This design was run with a modified .lib file in place of the original IHP SG13G2 PDK's. Gate delays, capacitances and power were changed (see the excerpt below), so these are not the results of the original IHP SG13G2. The PDK's .lef, .gds and wire RC files are unchanged.

===== config.mk =====
export PLATFORM = ihp-sg13g2
export DESIGN_NAME = id_stage
export DESIGN_NICKNAME = d
export VERILOG_FILES = /design/src/rtl/mips16_pkg.sv /design/src/rtl/id_decoder.sv /design/src/rtl/id_stage.sv
export SDC_FILE = /design/constraint.sdc
export NUM_CORES = 1
export LEC_CHECK = 0
export ABC_CLOCK_PERIOD_IN_PS = 2720
export BUFFER_PORTS_ARGS = -buffer_cell sg13g2_buf_1
export CAP_MARGIN = 20
export CELL_PAD_IN_SITES_DETAIL_PLACEMENT = 1
export CELL_PAD_IN_SITES_GLOBAL_PLACEMENT = 2
export CORE_ASPECT_RATIO = 0.9
export CORE_UTILIZATION = 34
export CTS_BUF_LIST = sg13g2_buf_2
export DETAILED_ROUTE_END_ITERATION = 12
export LIB_FILES = /design/modified/sg13g2_stdcell_typ_1p20V_25C.lib
export PLACE_DENSITY_LB_ADDON = 0.1
export SLEW_MARGIN = 5
export SYNTH_ARGS = -nofsm -noshare
export SYNTH_HDL_FRONTEND = slang
export SYNTH_HIERARCHICAL = 1
export SYNTH_SLANG_ARGS = --single-unit

===== constraint.sdc =====
create_clock -name clk -period 2.72 [get_ports clk]
set_input_delay 0.136 -clock clk [delete_from_list [all_inputs] [get_ports clk]]
set_output_delay 0.136 -clock clk [all_outputs]
set_load 0.005 [all_outputs]

===== src/rtl/mips16_pkg.sv =====
// Shared definitions for the 16-bit MIPS pipeline: widths, opcodes, ALU ops
// and the ID/EX control bundle.
package mips16_pkg;

    localparam int DW    = 16;
    localparam int AW    = 3;
    localparam int IMM_W = 6;

    localparam logic [3:0] OP_RTYPE = 4'd0;
    localparam logic [3:0] OP_ADDI  = 4'd1;
    localparam logic [3:0] OP_ANDI  = 4'd2;
    localparam logic [3:0] OP_LW    = 4'd3;
    localparam logic [3:0] OP_SW    = 4'd4;
    localparam logic [3:0] OP_BEQ   = 4'd5;
    localparam logic [3:0] OP_BNE   = 4'd6;
    localparam logic [3:0] OP_J     = 4'd7;

    // R-type funct values map directly onto these encodings.
    localparam logic [2:0] ALU_ADD = 3'd0;
    localparam logic [2:0] ALU_SUB = 3'd1;
    localparam logic [2:0] ALU_AND = 3'd2;
    localparam logic [2:0] ALU_OR  = 3'd3;
    localparam logic [2:0] ALU_XOR = 3'd4;
    localparam logic [2:0] ALU_NOR = 3'd5;
    localparam logic [2:0] ALU_SLT = 3'd6;
    localparam logic [2:0] ALU_SLL = 3'd7;

    typedef struct packed {
        logic       reg_write;
        logic       mem_read;
        logic       mem_write;
        logic       alu_src;
        logic       branch;
        logic       jump;
        logic [2:0] alu_op;
        logic       illegal;
    } ctrl_t;

endpackage


===== src/rtl/id_decoder.sv =====
// Combinational opcode decoder: instruction word to control bundle,
// destination register, extended immediate and source-usage flags.
module id_decoder
    import mips16_pkg::*;
#(
    parameter int DW    = mips16_pkg::DW,
    parameter int AW    = mips16_pkg::AW,
    parameter int IMM_W = mips16_pkg::IMM_W
) (
    input  logic [DW-1:0] instr,
    output ctrl_t         ctrl,
    output logic [AW-1:0] dst,
    output logic [DW-1:0] imm,
    output logic          rs_used,
    output logic          rt_used
);

    logic [3:0] op;

    assign op = instr[15:12];

    always_comb begin
        ctrl    = '0;
        dst     = '0;
        imm     = {{(DW-IMM_W){instr[IMM_W-1]}}, instr[IMM_W-1:0]};
        rs_used = (op != OP_J);
        rt_used = 1'b0;
        case (op)
            OP_RTYPE: begin
                ctrl.reg_write = 1'b1;
                ctrl.alu_op    = instr[2:0];
                dst            = instr[5:3];
                rt_used        = 1'b1;
            end
            OP_ADDI: begin
                ctrl.reg_write = 1'b1;
                ctrl.alu_src   = 1'b1;
                ctrl.alu_op    = ALU_ADD;
                dst            = instr[8:6];
            end
            OP_ANDI: begin
                ctrl.reg_write = 1'b1;
                ctrl.alu_src   = 1'b1;
                ctrl.alu_op    = ALU_AND;
                dst            = instr[8:6];
            end
            OP_LW: begin
                ctrl.reg_write = 1'b1;
                ctrl.mem_read  = 1'b1;
                ctrl.alu_src   = 1'b1;
                ctrl.alu_op    = ALU_ADD;
                dst            = instr[8:6];
            end
            OP_SW: begin
                ctrl.mem_write = 1'b1;
                ctrl.alu_src   = 1'b1;
                ctrl.alu_op    = ALU_ADD;
                rt_used        = 1'b1;
            end
            OP_BEQ, OP_BNE: begin
                ctrl.branch = 1'b1;
                ctrl.alu_op = ALU_SUB;
                rt_used     = 1'b1;
            end
            OP_J: begin
                ctrl.jump = 1'b1;
                imm       = {{(DW-12){1'b0}}, instr[11:0]};
            end
            default: ctrl.illegal = 1'b1;
        endcase
    end

endmodule


===== src/rtl/id_stage.sv =====
// Instruction-decode stage: register-file addressing, write-back bypass,
// load-use stall, flush bubbles and the ID/EX pipeline register.
// Optional bubble counter enabled by defining ID_STALL_COUNT_EN.
module id_stage
    import mips16_pkg::*;
#(
    parameter int DW    = mips16_pkg::DW,
    parameter int AW    = mips16_pkg::AW,
    parameter int IMM_W = mips16_pkg::IMM_W
) (
    input  logic          clk,
    input  logic          rst,
    input  logic [DW-1:0] if_instr,
    input  logic [DW-1:0] if_pc,
    input  logic          if_valid,
    output logic [AW-1:0] rf_rd1_addr,
    output logic [AW-1:0] rf_rd2_addr,
    input  logic [DW-1:0] rf_rd1_data,
    input  logic [DW-1:0] rf_rd2_data,
    input  logic          wb_we,
    input  logic [AW-1:0] wb_addr,
    input  logic [DW-1:0] wb_data,
    input  logic          flush,
    output logic          stall,
    output logic          ex_valid,
    output logic          ex_reg_write,
    output logic          ex_mem_read,
    output logic          ex_mem_write,
    output logic          ex_alu_src,
    output logic          ex_branch,
    output logic          ex_jump,
    output logic [2:0]    ex_alu_op,
    output logic [DW-1:0] ex_rs_data,
    output logic [DW-1:0] ex_rt_data,
    output logic [DW-1:0] ex_imm,
    output logic [AW-1:0] ex_rs,
    output logic [AW-1:0] ex_rt,
    output logic [AW-1:0] ex_dst,
    output logic [DW-1:0] ex_pc,
`ifdef ID_STALL_COUNT_EN
    output logic [15:0]   bubble_cnt,
`endif
    output logic          ex_illegal
);

    ctrl_t         dec_ctrl;
    logic [AW-1:0] dec_dst;
    logic [DW-1:0] dec_imm;
    logic          rs_used;
    logic          rt_used;
    logic [AW-1:0] rs;
    logic [AW-1:0] rt;
    logic [DW-1:0] op1;
    logic [DW-1:0] op2;
    logic          bubble;

    logic          valid_d,   valid_q;
    ctrl_t         ctrl_d,    ctrl_q;
    logic [DW-1:0] rs_data_d, rs_data_q;
    logic [DW-1:0] rt_data_d, rt_data_q;
    logic [DW-1:0] imm_d,     imm_q;
    logic [AW-1:0] rs_d,      rs_q;
    logic [AW-1:0] rt_d,      rt_q;
    logic [AW-1:0] dst_d,     dst_q;
    logic [DW-1:0] pc_d,      pc_q;

    id_decoder #(.DW(DW), .AW(AW), .IMM_W(IMM_W)) u_dec (
        .instr   (if_instr),
        .ctrl    (dec_ctrl),
        .dst     (dec_dst),
        .imm     (dec_imm),
        .rs_used (rs_used),
        .rt_used (rt_used)
    );

    assign rs          = if_instr[11:9];
    assign rt          = if_instr[8:6];
    assign rf_rd1_addr = rs;
    assign rf_rd2_addr = rt;

    // The register file commits on the edge, so a same-cycle read is stale.
    assign op1 = (wb_we && (wb_addr == rs)) ? wb_data : rf_rd1_data;
    assign op2 = (wb_we && (wb_addr == rt)) ? wb_data : rf_rd2_data;

    assign stall  = if_valid && valid_q && ctrl_q.mem_read &&
                    ((rs_used && (rt_q == rs)) || (rt_used && (rt_q == rt)));
    assign bubble = flush || stall;

    always_comb begin
        valid_d   = if_valid;
        ctrl_d    = if_valid ? dec_ctrl : '0;
        rs_data_d = op1;
        rt_data_d = op2;
        imm_d     = dec_imm;
        rs_d      = rs;
        rt_d      = rt;
        dst_d     = dec_dst;
        pc_d      = if_pc;
        if (bubble) begin
            valid_d   = 1'b0;
            ctrl_d    = '0;
            rs_data_d = '0;
            rt_data_d = '0;
            imm_d     = '0;
            rs_d      = '0;
            rt_d      = '0;
            dst_d     = '0;
            pc_d      = '0;
        end
    end

    always_ff @(posedge clk) begin
        if (!rst) begin
            valid_q   <= 1'b0;
            ctrl_q    <= '0;
            rs_data_q <= '0;
            rt_data_q <= '0;
            imm_q     <= '0;
            rs_q      <= '0;
            rt_q      <= '0;
            dst_q     <= '0;
            pc_q      <= '0;
        end else begin
            valid_q   <= valid_d;
            ctrl_q    <= ctrl_d;
            rs_data_q <= rs_data_d;
            rt_data_q <= rt_data_d;
            imm_q     <= imm_d;
            rs_q      <= rs_d;
            rt_q      <= rt_d;
            dst_q     <= dst_d;
            pc_q      <= pc_d;
        end
    end

`ifdef ID_STALL_COUNT_EN
    logic [15:0] bubble_cnt_d, bubble_cnt_q;

    always_comb begin
        bubble_cnt_d = bubble_cnt_q;
        if (bubble && (bubble_cnt_q != 16'hFFFF)) begin
            bubble_cnt_d = bubble_cnt_q + 16'd1;
        end
    end

    always_ff @(posedge clk) begin
        if (!rst) begin
            bubble_cnt_q <= '0;
        end else begin
            bubble_cnt_q <= bubble_cnt_d;
        end
    end

    assign bubble_cnt = bubble_cnt_q;
`endif

    assign ex_valid     = valid_q;
    assign ex_reg_write = ctrl_q.reg_write;
    assign ex_mem_read  = ctrl_q.mem_read;
    assign ex_mem_write = ctrl_q.mem_write;
    assign ex_alu_src   = ctrl_q.alu_src;
    assign ex_branch    = ctrl_q.branch;
    assign ex_jump      = ctrl_q.jump;
    assign ex_alu_op    = ctrl_q.alu_op;
    assign ex_illegal   = ctrl_q.illegal;
    assign ex_rs_data   = rs_data_q;
    assign ex_rt_data   = rt_data_q;
    assign ex_imm       = imm_q;
    assign ex_rs        = rs_q;
    assign ex_rt        = rt_q;
    assign ex_dst       = dst_q;
    assign ex_pc        = pc_q;

endmodule


===== ihp-sg13g2_excerpts/config.mk =====
# Excerpt of ihp-sg13g2/config.mk
# A value set with ?= is a default, which the design's own settings replace.
export DONT_USE_CELLS += \
sg13g2_lgcp_1 \
sg13g2_sighold \
sg13g2_slgcp_1 \
sg13g2_dfrbp_2
export CORE_MARGIN ?= 17.5
export PLACE_DENSITY ?= 0.65
export MIN_ROUTING_LAYER    ?= Metal2
export MAX_ROUTING_LAYER    ?= Metal5

===== ihp-sg13g2_excerpts/tech.lef =====
# Excerpt of ihp-sg13g2/lef/sg13g2_tech.lef
LAYER Metal1
  TYPE ROUTING ;
  DIRECTION HORIZONTAL ;
  PITCH 0.42 ;
  WIDTH 0.16 ;
END Metal1
LAYER Metal2
  TYPE ROUTING ;
  DIRECTION VERTICAL ;
  PITCH 0.48 ;
  WIDTH 0.20 ;
END Metal2
LAYER Metal3
  TYPE ROUTING ;
  DIRECTION HORIZONTAL ;
  PITCH 0.42 ;
  WIDTH 0.20 ;
END Metal3
LAYER Metal4
  TYPE ROUTING ;
  DIRECTION VERTICAL ;
  PITCH 0.48 ;
  WIDTH 0.20 ;
END Metal4
LAYER Metal5
  TYPE ROUTING ;
  DIRECTION HORIZONTAL ;
  PITCH 0.42 ;
  WIDTH 0.20 ;
END Metal5
# Excerpt of ihp-sg13g2/lef/sg13g2_stdcell.lef
SITE CoreSite
  CLASS CORE ;
  SIZE 0.48 BY 3.78 ;
END CoreSite

===== ihp-sg13g2_excerpts/setRC.tcl =====
# Excerpt of ihp-sg13g2/setRC.tcl
# Resistance in kohm and capacitance in pF, per um of wire. Final timing uses extracted values instead.
set_layer_rc -layer Metal2 -resistance 2.53519E-03 -capacitance 1.69121E-04
set_layer_rc -layer Metal3 -resistance 1.54329E-03 -capacitance 1.82832E-04
set_layer_rc -layer Metal4 -resistance 6.31424E-04 -capacitance 1.66454E-04
set_layer_rc -layer Metal5 -resistance 6.84051E-04 -capacitance 8.57431E-05
set_wire_rc -signal -resistance 2.07259E-03 -capacitance 1.73072E-04
set_wire_rc -clock -resistance 2.48603E-03 -capacitance 1.44812E-04

===== ihp-sg13g2_excerpts/modified/cells.lib =====
/* Modified .lib (not the original IHP SG13G2 values) */
/* An excerpt, not the whole library; the values are the modified ones that the flow read. Cells:
   for some kinds of gate, the type with the most instances after synthesis (run 1). It also covers
   part of the worst setup path after layout (run 1). Some of that path's arcs have their delay
   table, with only the index points near the path's slews and loads. Of an arc's conditions, only
   those that set its delay on the path are kept. The other tables are samples, cut to their first
   index points. Everything else is left out. */
/* /design/modified/sg13g2_stdcell_typ_1p20V_25C.lib (modified) */
library (sg13g2_stdcell_typ_1p20V_25C) {
  delay_model : table_lookup;
  capacitive_load_unit (1,pf);
  leakage_power_unit : "1pW";
  time_unit : "1ns";
  voltage_unit : "1V";
  nom_voltage : 1.2;
  power_lut_template (POWER_7x7ds1) {
    variable_1 : input_transition_time;
    variable_2 : total_output_net_capacitance;
  }
  lu_table_template (TIMING_DELAY_7x7ds1) {
    variable_1 : input_net_transition;
    variable_2 : total_output_net_capacitance;
  }
  power_lut_template (passive_POWER_7x1ds1) {
    variable_1 : input_transition_time;
  }
  cell (sg13g2_a21o_1) {
    area : 12.7008;
    cell_leakage_power : 174.126;
    pin (X) {
      direction : "output";
      function : "((A1*A2)+B1)";
      timing () {
        related_pin : "A1";
        timing_sense : positive_unate;
        timing_type : combinational;
        cell_rise (TIMING_DELAY_7x7ds1) {
          index_1 ("0.0186, 0.0966, 0.174");
          index_2 ("0.001, 0.0234");
          values ( \
            "0.079961, 0.149945", \
            "0.115477, 0.185584", \
            "0.140646, 0.211866" \
          );
        }
      }
    }
    pin (A1) {
      direction : "input";
      capacitance : 0.00288063;
    }
    pin (A2) {
      direction : "input";
      capacitance : 0.00297578;
    }
    pin (B1) {
      direction : "input";
      capacitance : 0.00278953;
    }
  }
  cell (sg13g2_and2_1) {
    area : 9.072;
    cell_leakage_power : 99.0792;
    pin (X) {
      direction : "output";
      function : "(A*B)";
    }
    pin (A) {
      direction : "input";
      capacitance : 0.00287309;
    }
    pin (B) {
      direction : "input";
      capacitance : 0.00286582;
    }
  }
  cell (sg13g2_and4_1) {
    area : 14.5152;
    pin (X) {
      direction : "output";
      function : "(A*B*C*D)";
      timing () {
        related_pin : "D";
        timing_sense : positive_unate;
        timing_type : combinational;
        cell_rise (TIMING_DELAY_7x7ds1) {
          index_1 ("0.174, 0.3294, 0.6408");
          index_2 ("0.001, 0.0234");
          values ( \
            "0.26905, 0.389563", \
            "0.314181, 0.438571", \
            "0.381593, 0.51291" \
          );
        }
      }
    }
    pin (A) {
      direction : "input";
      capacitance : 0.00267784;
    }
    pin (B) {
      direction : "input";
      capacitance : 0.00282024;
    }
    pin (C) {
      direction : "input";
      capacitance : 0.00281504;
    }
    pin (D) {
      direction : "input";
      capacitance : 0.00282404;
    }
  }
  cell (sg13g2_buf_1) {
    area : 7.2576;
    cell_leakage_power : 94.8726;
    pin (X) {
      direction : "output";
      function : "A";
      timing () {
        related_pin : "A";
        timing_sense : positive_unate;
        timing_type : combinational;
        cell_rise (TIMING_DELAY_7x7ds1) {
          index_1 ("0.0186, 0.0966, 0.174");
          index_2 ("0.039, 0.0648");
          values ( \
            "0.263759, 0.38316", \
            "0.320172, 0.439385", \
            "0.355809, 0.475223" \
          );
        }
      }
    }
    pin (A) {
      direction : "input";
      capacitance : 0.00278397;
    }
  }
  cell (sg13g2_dfrbpq_1) {
    area : 48.9888;
    cell_leakage_power : 525.831;
    pin (Q) {
      direction : "output";
      function : "IQ";
      timing () {
        related_pin : "CLK";
        timing_sense : non_unate;
        timing_type : rising_edge;
        cell_rise (TIMING_DELAY_7x7ds1) {
          index_1 ("0.0186, 0.0966");
          index_2 ("0.001, 0.0234");
          values ( \
            "0.168817, 0.23928", \
            "0.209394, 0.280478" \
          );
        }
      }
    }
    pin (CLK) {
      direction : "input";
      capacitance : 0.0034898;
      internal_power () {
        rise_power (passive_POWER_7x1ds1) {
          index_1 ("0.0186, 0.0966");
          values ( \
            "0.00916884, 0.00884821" \
          );
        }
      }
    }
    pin (D) {
      direction : "input";
      capacitance : 0.00178872;
    }
    pin (RESET_B) {
      direction : "input";
      capacitance : 0.00640919;
    }
    ff (IQ,IQN) {
      clear : "RESET_B'";
      clocked_on : "CLK";
      next_state : "D";
    }
  }
  cell (sg13g2_dlygate4sd3_1) {
    area : 16.3296;
    pin (X) {
      direction : "output";
      function : "A";
      timing () {
        related_pin : "A";
        timing_sense : positive_unate;
        timing_type : combinational;
        cell_rise (TIMING_DELAY_7x7ds1) {
          index_1 ("0.0186, 0.0966");
          index_2 ("0.001, 0.0234");
          values ( \
            "0.572785, 0.702105", \
            "0.640211, 0.769594" \
          );
        }
        cell_fall (TIMING_DELAY_7x7ds1) {
          index_1 ("0.0186, 0.0966");
          index_2 ("0.001, 0.0234");
          values ( \
            "0.595824, 0.725506", \
            "0.667444, 0.797087" \
          );
        }
      }
    }
    pin (A) {
      direction : "input";
      capacitance : 0.00184715;
    }
  }
  cell (sg13g2_inv_1) {
    area : 5.4432;
    cell_leakage_power : 59.853;
    pin (Y) {
      direction : "output";
      function : "!(A)";
      timing () {
        related_pin : "A";
        timing_sense : negative_unate;
        timing_type : combinational;
        cell_rise (TIMING_DELAY_7x7ds1) {
          index_1 ("0.0186, 0.0966");
          index_2 ("0.001, 0.0234, 0.039");
          values ( \
            "0.0213873, 0.0882928, 0.133262", \
            "0.0414267, 0.132474, 0.179236" \
          );
        }
      }
    }
    pin (A) {
      direction : "input";
      capacitance : 0.0031542;
    }
  }
  cell (sg13g2_mux2_1) {
    area : 18.144;
    cell_leakage_power : 206.925;
    pin (X) {
      direction : "output";
      function : "(!S*A0)+(S*A1)";
      timing () {
        related_pin : "S";
        timing_sense : negative_unate;
        timing_type : combinational;
        when : "(A0 * !A1)";
        cell_fall (TIMING_DELAY_7x7ds1) {
          index_1 ("0.3294, 0.6408, 1.263");
          index_2 ("0.001, 0.0234");
          values ( \
            "0.24616, 0.318739", \
            "0.295259, 0.367864", \
            "0.363262, 0.436657" \
          );
        }
      }
      internal_power () {
        related_pin : "S";
        rise_power (POWER_7x7ds1) {
          index_1 ("0.0186, 0.0966, 0.174");
          index_2 ("0.001, 0.0234, 0.039");
          values ( \
            "0.00762449, 0.00794419, 0.00796729", \
            "0.00754776, 0.00785125, 0.00790031", \
            "0.00752155, 0.00776557, 0.00781732" \
          );
        }
      }
    }
    pin (A0) {
      direction : "input";
      capacitance : 0.00239127;
    }
    pin (A1) {
      direction : "input";
      capacitance : 0.00248076;
    }
    pin (S) {
      direction : "input";
      capacitance : 0.00434327;
    }
  }
  cell (sg13g2_nand2_1) {
    area : 7.2576;
    cell_leakage_power : 46.31;
    pin (Y) {
      direction : "output";
      function : "!(A*B)";
      timing () {
        related_pin : "A";
        timing_sense : negative_unate;
        timing_type : combinational;
        cell_rise (TIMING_DELAY_7x7ds1) {
          index_1 ("0.0186, 0.0966");
          index_2 ("0.001, 0.0234");
          values ( \
            "0.0324867, 0.12421", \
            "0.062499, 0.185204" \
          );
        }
      }
    }
    pin (A) {
      direction : "input";
      capacitance : 0.00383829;
    }
    pin (B) {
      direction : "input";
      capacitance : 0.0039609;
    }
  }
  cell (sg13g2_nor3_1) {
    area : 9.072;
    cell_leakage_power : 93.1824;
    pin (Y) {
      direction : "output";
      function : "!(A+B+C)";
      timing () {
        related_pin : "C";
        timing_sense : negative_unate;
        timing_type : combinational;
        cell_rise (TIMING_DELAY_7x7ds1) {
          index_1 ("0.0186, 0.0966");
          index_2 ("0.001, 0.0234");
          values ( \
            "0.0599173, 0.278934", \
            "0.0871215, 0.310999" \
          );
        }
      }
      internal_power () {
        related_pin : "C";
        rise_power (POWER_7x7ds1) {
          index_1 ("0.0186, 0.0966, 0.174");
          index_2 ("0.001, 0.0234");
          values ( \
            "0.00343852, 0.00381676", \
            "0.00328226, 0.00356842", \
            "0.00341858, 0.00350387" \
          );
        }
      }
    }
    pin (A) {
      direction : "input";
      capacitance : 0.00334219;
    }
    pin (B) {
      direction : "input";
      capacitance : 0.00335471;
    }
    pin (C) {
      direction : "input";
      capacitance : 0.00321762;
    }
  }
  cell (sg13g2_o21ai_1) {
    area : 9.072;
    cell_leakage_power : 124.107;
    pin (Y) {
      direction : "output";
      function : "!((A1+A2)*B1)";
      timing () {
        related_pin : "A1";
        timing_sense : negative_unate;
        timing_type : combinational;
        cell_rise (TIMING_DELAY_7x7ds1) {
          index_1 ("0.0186, 0.0966, 0.174");
          index_2 ("0.001, 0.0234");
          values ( \
            "0.0942465, 0.315314", \
            "0.134441, 0.361005", \
            "0.160576, 0.400109" \
          );
        }
      }
    }
    pin (A1) {
      direction : "input";
      capacitance : 0.00320297;
    }
    pin (A2) {
      direction : "input";
      capacitance : 0.00317357;
    }
    pin (B1) {
      direction : "input";
      capacitance : 0.00304915;
    }
  }
  cell (sg13g2_or2_2) {
    area : 10.8864;
    cell_leakage_power : 149.626;
    pin (X) {
      direction : "output";
      function : "(A+B)";
      timing () {
        related_pin : "A";
        timing_sense : positive_unate;
        timing_type : combinational;
        cell_rise (TIMING_DELAY_7x7ds1) {
          index_1 ("0.0186, 0.0966");
          index_2 ("0.001, 0.0468, 0.078");
          values ( \
            "0.121171, 0.2515, 0.330951", \
            "0.196782, 0.32851, 0.407929" \
          );
        }
      }
    }
    pin (A) {
      direction : "input";
      capacitance : 0.00309467;
    }
    pin (B) {
      direction : "input";
      capacitance : 0.00287737;
    }
  }
  cell (sg13g2_tiehi) {
    area : 7.2576;
    cell_leakage_power : 48.1949;
    pin (L_HI) {
      direction : "output";
      function : "1";
    }
  }
  cell (sg13g2_xnor2_1) {
    area : 14.5152;
    cell_leakage_power : 130.494;
    pin (Y) {
      direction : "output";
      function : "!(A^B)";
      timing () {
        related_pin : "B";
        timing_sense : positive_unate;
        timing_type : combinational;
        when : "A";
        cell_rise (TIMING_DELAY_7x7ds1) {
          index_1 ("0.174, 0.3294");
          index_2 ("0.001, 0.0234");
          values ( \
            "0.220239, 0.345536", \
            "0.274818, 0.404635" \
          );
        }
      }
    }
    pin (A) {
      direction : "input";
      capacitance : 0.00556557;
    }
    pin (B) {
      direction : "input";
      capacitance : 0.00503743;
    }
  }
}

Results with the modified .lib:
### Yosys cells after proc, flatten, opt, wreduce, memory -nomap -nowiden

Index checks and enable logic that the tools add are counted.

* register bits: 81
* input port bits: 88
* output and inout bits: 91

* eq/ne operators: 12
* muxes and demuxes: 13
* bitwise operators: 2
* reductions and logical operators: 19

Operator list (count)
* $mux 16: 2
* $eq 4x3->1 const B: 4
* $eq 3x3->1: 4
* $mux 12: 1
* $reduce_or 4->1: 3
* $pmux 3 s3: 1
* $reduce_or 3->1: 3
* $eq 4x2->1 const B: 2
* $mux 1: 8
* $reduce_or 8->1: 1
* $logic_and 1x1->1: 7
* $pmux 3 s2: 1
* $eq 4x1->1 const B: 1
* $logic_not 4->1: 1
* $ne 4x3->1 const B: 1
* $reduce_or 2->1: 2
* $logic_or 1x1->1: 2
* $not 1->1: 2

### Depth between registers and ports, before layout

Gate-level depths: netlist (run 1).

* depth in word-level cells: 8
* depth in mapped cells: 9

### Cells and area by module

The synthesis (run 1) kept the hierarchy.

By module, submodules not included
* id_stage: times used 1, cells each 349, area an instance 6631.6 µm², seq. area each 4115.1 µm²
* id_decoder: times used 1, cells each 55, area an instance 560.6 µm², seq. area each 0.0 µm²

### Worst setup path before layout (run 1)

No wires, ideal clock.

* path kind: input to register
* start point: in if_instr[13]
* end point: reg ctrl_q (netlist bit ex_alu_op[0])
* library setup time: 144 ps
* arrival: 1324 ps
* required time: 2576 ps
* path slack: 1253 ps
* stages on the path: 9
* cell sequence: buf_8 -> nand2b_1 -> o21ai_1 -> nor2b_1 -> nand4_1 -> a21oi_2 -> buf_8 -> buf_8 -> nor3_1

* longest elaborated chain between the ends: 8
* elaborated cells between the ends (all ways): 16

RTL lines
* from (decl): RTL line id_stage.sv:13 `input logic [DW-1:0] if_instr,`
* $eq 4x3->1 / $logic_not 4->1 (equally long branches): RTL line id_decoder.sv:28 `case (op)`
* $reduce_or 4->1 (no source line) (*)
* $mux 1 (*): RTL line id_decoder.sv:28
* net rt_used: RTL line id_stage.sv:50 `logic rt_used;`
* $logic_and 1x1->1 (*): RTL line id_stage.sv:86 `((rs_used && (rt_q == rs)) || (rt_used && (rt_q == rt)));`
* $logic_or 1x1->1 (*): RTL line id_stage.sv:86
* $logic_and 1x1->1 (*): RTL line id_stage.sv:85 `assign stall = if_valid && valid_q && ctrl_q.mem_read &&`
* $logic_or 1x1->1 (*): RTL line id_stage.sv:87 `assign bubble = flush || stall;`
* $reduce_or 3->1 (no source line) (*)
* to (signal assigned): RTL line id_stage.sv:125 `ctrl_q <= ctrl_d;`
* to (decl): RTL line id_stage.sv:58 `ctrl_t ctrl_d, ctrl_q;`

The timed path passes the listed nets; every way through them passes the cells marked *.
A chain may end at the register's enable or synchronous reset.

### Final worst setup path (run 1)

* start point: in if_instr[8]
* end point: reg rt_data_q[6], in the netlist ex_rt_data[6]

* longest elaborated chain between the ends: 6
* elaborated cells between the ends (all ways): 9

RTL lines
* $eq 3x3->1: RTL line id_stage.sv:86
* $logic_and 1x1->1: RTL line id_stage.sv:86
* $logic_or 1x1->1: RTL line id_stage.sv:86
* $logic_and 1x1->1: RTL line id_stage.sv:85
* $logic_or 1x1->1: RTL line id_stage.sv:87
* $reduce_or 2->1 (no source line)
* to (signal assigned): RTL line id_stage.sv:127 `rt_data_q <= rt_data_d;`
* to (decl): RTL line id_stage.sv:60 `logic [DW-1:0] rt_data_d, rt_data_q;`

Several ways; a longest one is shown, not always the timed one.

### Cells and area after synthesis (run 1), for the excerpt's cell types

Instances and area
* inv_1: count 92, area 500.8 µm²
* nor3_1: count 85, area 771.1 µm²
* dfrbpq_1: count 84, area 4115.1 µm²
* mux2_1: count 32, area 580.6 µm²
* buf_1: count 29, area 210.5 µm²
* nand2_1: count 14, area 101.6 µm²
* xnor2_1: count 13, area 188.7 µm²
* a21o_1: count 6, area 76.2 µm²
* o21ai_1: count 4, area 36.3 µm²
* and2_1: count 2, area 18.1 µm²
* and4_1: count 1, area 14.5 µm²
* or2_2: count 1, area 10.9 µm²
* tiehi: count 1, area 7.3 µm²
* other types (17): count 40, area 560.6 µm²
* total: count 404, area 7192.3 µm²

### Worst setup path after layout (run 1), arc by arc

Loads are pin plus wire capacitance. Wire resistance can move a delay away from a plain table lookup.

* path kind: input to register
* arrival at the input port: 0.1360 ns

Arcs
* dlygate4sd3_1: timing arc A->X, transitions rise->rise, input wire delay 0.0000 ns, input slew 0.0001 ns, output load 0.0058 pF, arc delay 0.5845 ns
* buf_1: timing arc A->X, transitions rise->rise, input wire delay 0.0000 ns, input slew 0.0735 ns, output load 0.0451 pF, arc delay 0.3310 ns
* xnor2_1: timing arc B->Y, transitions rise->rise, input wire delay 0.0002 ns, input slew 0.3126 ns, output load 0.0046 pF, arc delay 0.2894 ns
* and4_1: timing arc D->X, transitions rise->rise, input wire delay 0.0000 ns, input slew 0.2071 ns, output load 0.0222 pF, arc delay 0.3930 ns
* buf_1: timing arc A->X, transitions rise->rise, input wire delay 0.0006 ns, input slew 0.1638 ns, output load 0.0510 pF, arc delay 0.4055 ns
* mux2_1: timing arc S->X, transitions rise->fall, input wire delay 0.0008 ns, input slew 0.3525 ns, output load 0.0032 pF, arc delay 0.2568 ns
* dlygate4sd3_1: timing arc A->X, transitions fall->fall, input wire delay 0.0000 ns, input slew 0.0391 ns, output load 0.0060 pF, arc delay 0.6434 ns
* nor3_1: timing arc C->Y, transitions fall->rise, input wire delay 0.0001 ns, input slew 0.0748 ns, output load 0.0038 pF, arc delay 0.1074 ns

* arrival: 3.1489 ns
* required time: 3.2157 ns
* path slack: 0.0668 ns

Results with the modified .lib:
==> results of run 1 <==
## cells by family (layout without fill, tap and decap cells)
logic type	after synthesis	after routing	share of synthesized area, %
muxes	32	32	8.07
DFF	84	84	57.2
and+or+nand+nor	122	122	15.2
AOI/OAI and AO/OA	17	17	2.67
xor gates and xnor gates	14	14	2.83
buffers and inverters	134	434	13.9
other	1	84	0.101
## Yosys cell counts (2+ instances only)
cell / number
a21oi_2: 2
buf_8: 9
a21o_1: 6
o21ai_1: 4
nor2b_1: 3
nand4_1: 3
nor2_2: 2
inv_1: 92
nor3_1: 85
nand2b_1: 3
dfrbpq_1: 84
nand2_1: 14
and2_1: 2
a21oi_1: 4
nor2_1: 5
buf_1: 29
xnor2_1: 13
mux2_1: 32
## worst min-delay path, delay by kind of cell
kind                   cells  cell delay [ns]
AND/OR/NAND/NOR            4             0.34
buffers and inverters      1             0.23
## cells in the final DEF, fill, tap and decap left out, types with 2 or more instances in the layout
cell type and instances:
dfrbpq_1 84, xnor2_1 13, and2_1 2, nor2_2 2, buf_8 2, mux2_1 32
o21ai_1 4, nand2_1 14, nor2_1 5, nor2b_1 3, a21oi_2 2, nand4_1 3
a21o_1 6, inv_1 92, nand2b_1 3, buf_2 33, tiehi 84, buf_1 209
nor3_1 85, dlygate4sd3_1 97, a21oi_1 4
## sequential cells by signal, indices dropped and copies added, names as in the netlist
signal and cells:
ex_valid 1, ex_branch 1, ex_imm 16, ex_dst 3, ex_rs 3, ex_reg_write 1, ex_alu_src 1, ex_mem_read 1
ex_jump 1, ex_alu_op 3, ex_rs_data 16, ex_rt_data 16, ex_rt 3, ex_mem_write 1, ex_illegal 1, ex_pc 16
## power by group through the flow
stage	Clock, mW	Combinational (mW)	Sequential [mW]
finish	0.455	0.253	1.41
global route	0.527	0.287	1.41
global placement	0	0.182	1.45
detailed placement	0	0.184	1.45
floorplan	0	0.108	1.45
CTS	0.481	0.253	1.41
## layer usage
metal / GRT usage, % / vias to the layer above / part of all wire (%)
Metal1: - / 1980 / -
Metal2: 20.4 / 1507 / 58
Metal3: 11.7 / 14 / 41
Metal4: 0 / 0 / 0.73
Metal5: 0 / - / 0
## path summary, 6_finish.rpt
check	from	end	cells past startpoint	slack, ns
max	if_instr[8]	ex_rt_data[6]	8	0.07
min	if_instr[14]	ex_branch	5	0.09
max reg2reg	ex_rt[2]	ex_pc[12]	6	0.54
min reg2reg	ex_valid	ex_rs[2]	3	0.67
## metrics by stage
| stage | worst slack (ns) | std cells |
|---|---|---|
| CTS | 0.0705 | 787 |
| global placement | 0.600 | 661 |
| finish | 0.0668 | 787 |
| global route | 0.00965 | 787 |
| detailed placement | 0.480 | 661 |
| floorplan | 1.25 | 487 |
## cell type report
type | count | area (um2)
clock buffer | 29 | 263
sequential | 84 | 4120
fill | 1454 | 10000
timing repair buffer | 312 | 3180
multi-input combinational | 185 | 2070
tie | 84 | 610
inverter | 93 | 508
## timing repair
item | CTS | global route
hold buffers | 97 | 0
gates resized for setup | 0 | 3
setup buffers | 0 | 0
endpoints found under the setup margin | 0 | 2
endpoints found under the hold margin | 80 | 0
==> results.cfg, run 1 <==
[synthesis]
syn-instance-count = 404
syn_area_um2 = 7190
synth_ff_type = dfrbpq_1
ys_seq_area_share_pct = 57.2
synth_area_leaders = dfrbpq_1 57%, nor3_1 11%, mux2_1 8.1%
avgSynthCellArea_um2 = 17.8
synth_warnings = 4
ys_types = 30
synth_seq_cells = 84
synth_top_area_cell = dfrbpq_1
synth_top_area_share_pct = 57.2

[critical_path]
crit_arrival_ns = 3.15
slowest_delay_ns = 0.64
cp_num_buf_inv = 4
start_kind = input port
required_ns = 3.22
cpMaxStageDelayCell = dlygate4sd3_1
critPathKind = input port to flop
crit_family = buffers and inverters
path_max_fanout = 7
crit_path_cell_trace = dlygate4sd3_1, buf_1, xnor2_1, and4_1, buf_1, mux2_1, dlygate4sd3_1, nor3_1
worstSetupEndpointType = flop

[sta]
tightest_slew_ns = 0.386
slew_headroom_pct = 84.6
post-route-period-util_pct = 97.5
clock_skew_ns = 0.0161
drv_fanout = 1
maxSlewViolCount = 0
fin_worst_hold_slack_ns = 0.0878
setup_viol_count_final = 0
fin_crit_ns = 2.65
rsz0062_at_grt = false
hold_viol = 0
tns_ns = 0
max_freq_ghz = 0.377

[power]
clkPwrFrac_pct = 21.5
p_leak_nw = 522
power_density_nw_per_um2 = 197
power_mw = 2.12
seqPwrFrac_pct = 66.6
peakVddDrop_mv = 1.21
comb_power_share_pct = 12.0
p_int_mw = 1.67
switchingPower_mw = 0.450
swShare_pct = 21.2

[grt]
grt_pass1_wl_mm = 28.7
grt_pass1_vias = 4026
grt_max_degree = 17
grtUsageTotal_pct = 7.78
antenna_found_initial = 0
overflow = 0

[layout]
postLayoutCoreUtil_pct = 51.8
syn_to_final_growth_pct = 49.5
nNetsFinal = 865
final_layout_size_suffix_gt1_share_pct = 5.34
antenna_cells = 0
design_area_um2 = 10800

[place]
place_area_um2 = 8890
hpwl_mm = 14.3
numPortBuffers = 178
gp_congestion = 0.525

[die]
coreArea_um2 = 20800
fp.dieArea_um2 = 32600
die_h_um = 173
fp-row-count = 36
ioPinCount = 179
taps = 0
start_util_pct = 34.6
die_w_um = 188

[clock_tree]
clkLatencyLatePin_ns = 0.64
cts_buffers = 17
htreeDepth = 4
cts_max_path_buffers = 2
root_buffer = buf_2
cts_tree = done
clock-sinks = 84
clkTransAtPathRegs_ns = 0.13

[outcome]
status = finished with violations
violations = max-fanout violations

[routing]
vias_per_cell = 4.45
drt_iter0_markers = 93
wirelength_mm = 18.3
wl_per_cell_um = 23.3
drt-pass1-iter-count = 4
drc = 0
dr_wl_metal3_mm = 7.52
wl_metal4_um = 133
ant_nets = 0
metal2_length_mm = 10.7
vias = 3501

[flow_run]
drv_cap = 0

[min_path]
hold_class = input port to flop
No activity file was read; power rests on OpenSTA's default activity.
==> run 2: changes to the inputs <==
--- a/config.mk
+++ b/config.mk
@@ -5,13 +5,14 @@
 export SDC_FILE = /design/constraint.sdc
 export NUM_CORES = 1
 export LEC_CHECK = 0
+export ABC_AREA = 1
 export ABC_CLOCK_PERIOD_IN_PS = 2720
 export BUFFER_PORTS_ARGS = -buffer_cell sg13g2_buf_1
 export CAP_MARGIN = 20
 export CELL_PAD_IN_SITES_DETAIL_PLACEMENT = 1
 export CELL_PAD_IN_SITES_GLOBAL_PLACEMENT = 2
 export CORE_ASPECT_RATIO = 0.9
-export CORE_UTILIZATION = 34
+export CORE_UTILIZATION = 33
 export CTS_BUF_LIST = sg13g2_buf_2
 export DETAILED_ROUTE_END_ITERATION = 12
 export LIB_FILES = /design/modified/sg13g2_stdcell_typ_1p20V_25C.lib
Results with the modified .lib:
==> run 2 against run 1 <==
The flow still finishes with violations (max-fanout violations). Sequential power about the same. Setup slack gained 0.20 ns. Non-clock buffer count fell by 8. Hold slack better by 0.039 ns. Via count decreased by 0.83%. Utilization is 1.3 points lower. Clock power up 2%. First-iteration DRC count rose by 16%. Power increased by 1.2%. Largest cell class unchanged. Highest routed layer unchanged.
==> results.cfg, run 2 <==
[grt]
antenna_found_initial = 0
overflow = 0
grt_max_degree = 17
grtUsageTotal_pct = 7.72
grt_pass1_wl_mm = 27.6
grt_pass1_vias = 3924

[sta]
fin_ws_ns = 0.269
slew_headroom_pct = 81.0
setup_viol_count_final = 0
max_freq_ghz = 0.408
clock_skew_ns = 0.0179
post-route-period-util_pct = 90.1
maxSlewViolCount = 0
drv_fanout = 1
tns_ns = 0
tightest_slew_ns = 0.475
rsz0062_at_grt = false
fin_crit_ns = 2.45
hold_viol = 0

[synthesis]
yosysMostFrequentCell = dfrbpq_1
syn-instance-count = 405
yosys.area_share.simple_pct = 20.3
syn_area_um2 = 6950
synth_ff_type = dfrbpq_1
synth_seq_cells = 84
ys_types = 24
synthXorXnorAreaFrac_pct = 0.209
ys_seq_area_share_pct = 59.2
synth_mux_area_share_pct = 0
ys_top_cells_by_count = 84 x dfrbpq_1, 58 x nor2_1, 57 x nor2b_1
synth_top_area_share_pct = 59.2
synth_comb_area_leader = simple AND/OR/NAND/NOR gates
synth_top_area_cell = dfrbpq_1
synth_area_leaders = dfrbpq_1 59%, nor2b_1 7.4%, a21oi_1 6.5%
avgSynthCellArea_um2 = 17.2
synth_warnings = 4
synth_compound_area_share_pct = 8.96

[die]
fp.dieArea_um2 = 32500
ioPinCount = 179
die_w_um = 188
coreArea_um2 = 20800
die_h_um = 173
fp-row-count = 36
taps = 0
start_util_pct = 33.5

[power]
switchingPower_mw = 0.473
comb_power_share_pct = 12.5
p_leak_nw = 537
swShare_pct = 22.1
seqPwrFrac_pct = 65.9
peakVddDrop_mv = 1.90
power_density_nw_per_um2 = 204
p_int_mw = 1.67
clkPwrFrac_pct = 21.7

[place]
gp_congestion = 0.532
numPortBuffers = 178
pre_cts_ws_ns = 0.415
hpwl_mm = 13.8

[clock_tree]
holdBufCountCts = 96
clkTransAtPathRegs_ns = 0.14
clkLatencyLatePin_ns = 0.68
root_buffer = buf_2
cts_tree = done
postCtsSetupBuffers = 0
cts_buffers = 17
htreeDepth = 4
clock-sinks = 84
cts-resized-gates = 0
cts_max_path_buffers = 2

[min_path]
whs_path_depth = 4
worstHoldEndpoint = ex_reg_write
worstHoldStart = flush
hold_class = input port to flop

[layout]
final_cell_mix = 203 x buf_1, 96 x dlygate4sd3_1, 84 x dfrbpq_1, 84 x tiehi, 58 x nor2_1
multiInputGateArea_um2 = 2050
syn_to_final_growth_pct = 50.9
n_fill_cell = 1480
layout_commonest_cell = buf_1
antenna_cells = 0
nNetsFinal = 864
postLayoutCoreUtil_pct = 50.5
seq_area_um2 = 4120
final_layout_size_suffix_gt1_share_pct = 9.16

[routing]
metal2_length_mm = 10.3
drt-pass1-iter-count = 4
vias = 3472
wl_per_cell_um = 22.8
drc = 0
dr_wl_metal3_mm = 7.57
wl_metal4_um = 23
wirelength_mm = 17.9
vias_per_cell = 4.42
drt_iter0_markers = 108
ant_nets = 0
top_layer = Metal4

[critical_path]
r2r_start = ex_rt[0]
slowest_delay_ns = 0.72
required_ns = 3.28
path_max_fanout = 8
cpMaxStageDelayCell = dlygate4sd3_1
start_kind = input port
r2r_setup_slack_ns = 0.82
crit_family = buffers and inverters
crit_path_cell_trace = dlygate4sd3_1, buf_1, inv_2, nor2b_1, nor2_1, nor3_2, and2_1, buf_1, a21oi_2, dlygate4sd3_1, nor2_2
worst-path-stages = 11
crit_arrival_ns = 3.01
worstRegToRegCells = 10
cp_num_buf_inv = 5
critPathKind = input port to flop
worstReg2RegEnd = ex_imm[2]
worstSetupEndpointType = flop

[outcome]
violations = max-fanout violations
status = finished with violations

[flow_run]
drv_cap = 0
run 2: changes by cell type after synthesis, moves of 32 or more:
cell | before | now
inv_1 | 92 | 56
a21oi_1 | 4 | 50
nor2_1 | 5 | 58
nor3_1 | 85 | 8
nor2b_1 | 3 | 57
mux2_1 | 32 | 0
run 2: area by class of cell:
| cell class | count | share of cell area, % |
|---|---|---|
| Sequential cell | 84 | 39.3 |
| Timing Repair Buffer | 304 | 29.6 |
| Multi-Input combinational cell | 223 | 19.5 |
| Tie cell | 84 | 5.82 |
| Inverter | 62 | 3.32 |
| Clock buffer | 29 | 2.51 |
run 2: kinds of logic after synthesis:
group / after synthesis
AOI/OAI and AO/OA: 62
xor gates and xnor gates: 1
buffers and inverters: 97
DFF: 84
other: 1
and+or+nand+nor: 160
run 2: tightest hold or removal path: stages:
cell and delay (ns):
buf_1 0.09, nand2b_1 0.14, buf_1 0.32, nor4_1 0.11
run 2: routing by layer:
| metal | up-vias | global-route usage [%] |
|---|---|---|
| Metal1 | 1966 | - |
| Metal2 | 1496 | 20.4 |
| Metal5 | - | 0 |
| Metal3 | 10 | 11.7 |
| Metal4 | 0 | 0 |
run 2: metrics by stage:
step	hold slack (ns)	instances	area, um2	power [mW]
2_1_floorplan	0.236	488	7550	1.58
3_3_place_gp	0.336	661	8650	1.65
3_5_place_dp	0.341	661	8650	1.66
4_1_cts	0.0380	786	10500	2.17
5_1_grt	0.0238	786	10500	2.26
6_report	0.127	786	10500	2.14
run 2: worst max path at each step:
| stage | from | to | slack, ns |
|---|---|---|---|
| CTS | if_instr[10] | ex_rs_data[13] | 0.30 |
| detailed placement | if_instr[12] | ex_rt_data[7] | 0.42 |
| global placement | if_instr[12] | ex_rt_data[5] | 0.51 |
| floorplan | if_instr[12] | ex_rt_data[0] | 1.22 |
| global route | if_instr[10] | ex_rs_data[13] | 0.10 |
| finish | if_instr[10] | ex_rs_data[9] | 0.27 |
run 2: power by group through the flow:
stage | combinational (mW) | sequential [mW] | clock [mW]
3_3_place_gp | 0.199 | 1.45 | 0
5_1_grt | 0.303 | 1.41 | 0.539
4_1_cts | 0.267 | 1.41 | 0.492
3_5_place_dp | 0.201 | 1.45 | 0
6_report | 0.267 | 1.41 | 0.465
2_1_floorplan | 0.124 | 1.45 | 0
==> run 3: changes to the inputs <==
--- a/config.mk
+++ b/config.mk
@@ -5,14 +5,14 @@
 export SDC_FILE = /design/constraint.sdc
 export NUM_CORES = 1
 export LEC_CHECK = 0
-export ABC_AREA = 1
 export ABC_CLOCK_PERIOD_IN_PS = 2720
 export BUFFER_PORTS_ARGS = -buffer_cell sg13g2_buf_1
-export CAP_MARGIN = 20
+export CAP_MARGIN = 30
 export CELL_PAD_IN_SITES_DETAIL_PLACEMENT = 1
 export CELL_PAD_IN_SITES_GLOBAL_PLACEMENT = 2
 export CORE_ASPECT_RATIO = 0.9
-export CORE_UTILIZATION = 33
+export CORE_MARGIN = 35
+export CORE_UTILIZATION = 34
 export CTS_BUF_LIST = sg13g2_buf_2
 export DETAILED_ROUTE_END_ITERATION = 12
 export LIB_FILES = /design/modified/sg13g2_stdcell_typ_1p20V_25C.lib
Results with the modified .lib:
==> run 3 against run 2 <==
The run still ends with max-fanout violations unresolved. Critical path type unchanged. Power rose by 0.16%. Highest routed layer unchanged. Maximum frequency fell by 4.4%. Cell count rose by 1.1%. Critical endpoint is now ex_rt_data[13].
==> results.cfg, run 3 (same netlist as run 1, synthesis figures left out) <==
[die]
fp.dieArea_um2 = 46400
taps = 0
start_util_pct = 35.5
die_w_um = 223
fp-row-count = 35
die_h_um = 208
coreArea_um2 = 20300
ioPinCount = 179

[sta]
fin_worst_hold_slack_ns = 0.0524
tightest_slew_ns = 0.568
drv_fanout = 1
fin_ws_ns = 0.156
maxSlewViolCount = 0
fin_crit_ns = 2.56
rsz0062_at_grt = false
tns_ns = 0
slew_headroom_pct = 77.4
hold_viol = 0
clock_skew_ns = 0.0265
setup_viol_count_final = 0
post-route-period-util_pct = 94.3
max_freq_ghz = 0.390

[clock_tree]
root_buffer = buf_2
clkTransAtPathRegs_ns = 0.15
clock-sinks = 84
htreeDepth = 4
cts_tree = done
cts_buffers = 17
cts_max_path_buffers = 2
postCtsSetupBuffers = 0
clkLatencyLatePin_ns = 0.69

[place]
gp_congestion = 0.577
hpwl_mm = 17.8
pre_cts_ws_ns = 0.422
numPortBuffers = 178

[grt]
grt_pass1_vias = 4052
antenna_found_initial = 0
grt_pass1_wl_mm = 33.0
overflow = 0
grt_max_degree = 17
grtUsageTotal_pct = 6.60

[power]
peakVddDrop_mv = 1.86
power_mw = 2.15
power_density_nw_per_um2 = 197
p_leak_nw = 490

[flow_run]
drv_cap = 0

[routing]
vias = 3669
drc = 0
wl_per_cell_um = 28.9
ant_nets = 0
drt-pass1-iter-count = 4
top_layer = Metal4
wirelength_mm = 23.0
dr_wl_metal3_mm = 9.22
drt_iter0_markers = 144
vias_per_cell = 4.62
metal2_length_mm = 13.6
wl_metal4_um = 157

[outcome]
violations = max-fanout violations
status = finished with violations

[critical_path]
required_ns = 3.23
critPathKind = input port to flop
worstSetupEndpointType = flop
crit_arrival_ns = 3.08
path_max_fanout = 8
start_kind = input port

[layout]
nNetsFinal = 873
postLayoutCoreUtil_pct = 53.7
final_cell_mix = 210 x buf_1, 102 x dlygate4sd3_1, 92 x inv_1, 85 x nor3_1
final_layout_size_suffix_gt1_share_pct = 5.53
syn_to_final_growth_pct = 51.2
antenna_cells = 0
layout_commonest_cell = buf_1

[min_path]
hold_class = input port to flop
-- run 3: cell types whose count changed in the layout (fill, tap and decap cells not counted), moves of 10 or more --
cell / before / now
a21oi_1: 50 / 4
nor2_1: 58 / 5
inv_1: 56 / 92
xnor2_1: 1 / 13
nor2b_1: 57 / 3
nand2_1: 3 / 14
nor3_1: 8 / 85
nor4_1: 10 / 0
mux2_1: 0 / 32
nor2_2: 16 / 2
-- run 3: where the power goes --
| group | internal (mW) | switching [mW] |
|---|---|---|
| logic | 0.130 | 0.137 |
| clock network | 0.141 | 0.328 |
| registers | 1.40 | 0.00825 |
-- run 3: worst max-delay path, cell delays in order --
cell           delay (ns)
dlygate4sd3_1        0.59
buf_1                0.30
xnor2_1              0.28
and4_1               0.32
buf_1                0.40
mux2_1               0.27
dlygate4sd3_1        0.66
nor3_1               0.12
-- run 3: final timing paths --
| kind | startpoint | endpoint | slack, ns | cells past startpoint |
|---|---|---|---|---|
| worst max-delay path | if_instr[6] | ex_rt_data[13] | 0.16 | 8 |
| worst min-delay path | if_instr[14] | ex_alu_op[0] | 0.05 | 5 |
| worst max register to register | ex_rt[2] | ex_pc[1] | 0.34 | 7 |
| worst min register to register | ex_mem_read | ex_rt[0] | 0.62 | 3 |
-- run 3: repair_timing --
action / CTS / global route
gates resized for setup: 0 / 2
hold endpoints to repair: 78 / 1
setup endpoints to repair: 0 / 3
hold buffers: 101 / 1
-- run 3: stage by stage --
step           area, um2  std cells
6_report           10900        795
5_1_grt            10900        795
4_1_cts            10900        794
3_5_place_dp        8940        664
3_3_place_gp        8940        664
2_1_floorplan       7790        487
-- run 3: area by class of cell --
class / count / area, um2
Timing Repair Buffer: 320 / 3310
Inverter: 93 / 508
Clock buffer: 29 / 263
Sequential cell: 84 / 4120
Fill cell: 1406 / 9380
Multi-Input combinational cell: 185 / 2070
Tie cell: 84 / 610
-- run 3: layer usage --
layer | global-route usage (%) | vias to the layer above
Metal1 | - | 1998
Metal2 | 17.7 | 1632
Metal3 | 9.69 | 39
Metal4 | 0 | 0
Metal5 | 0 | -
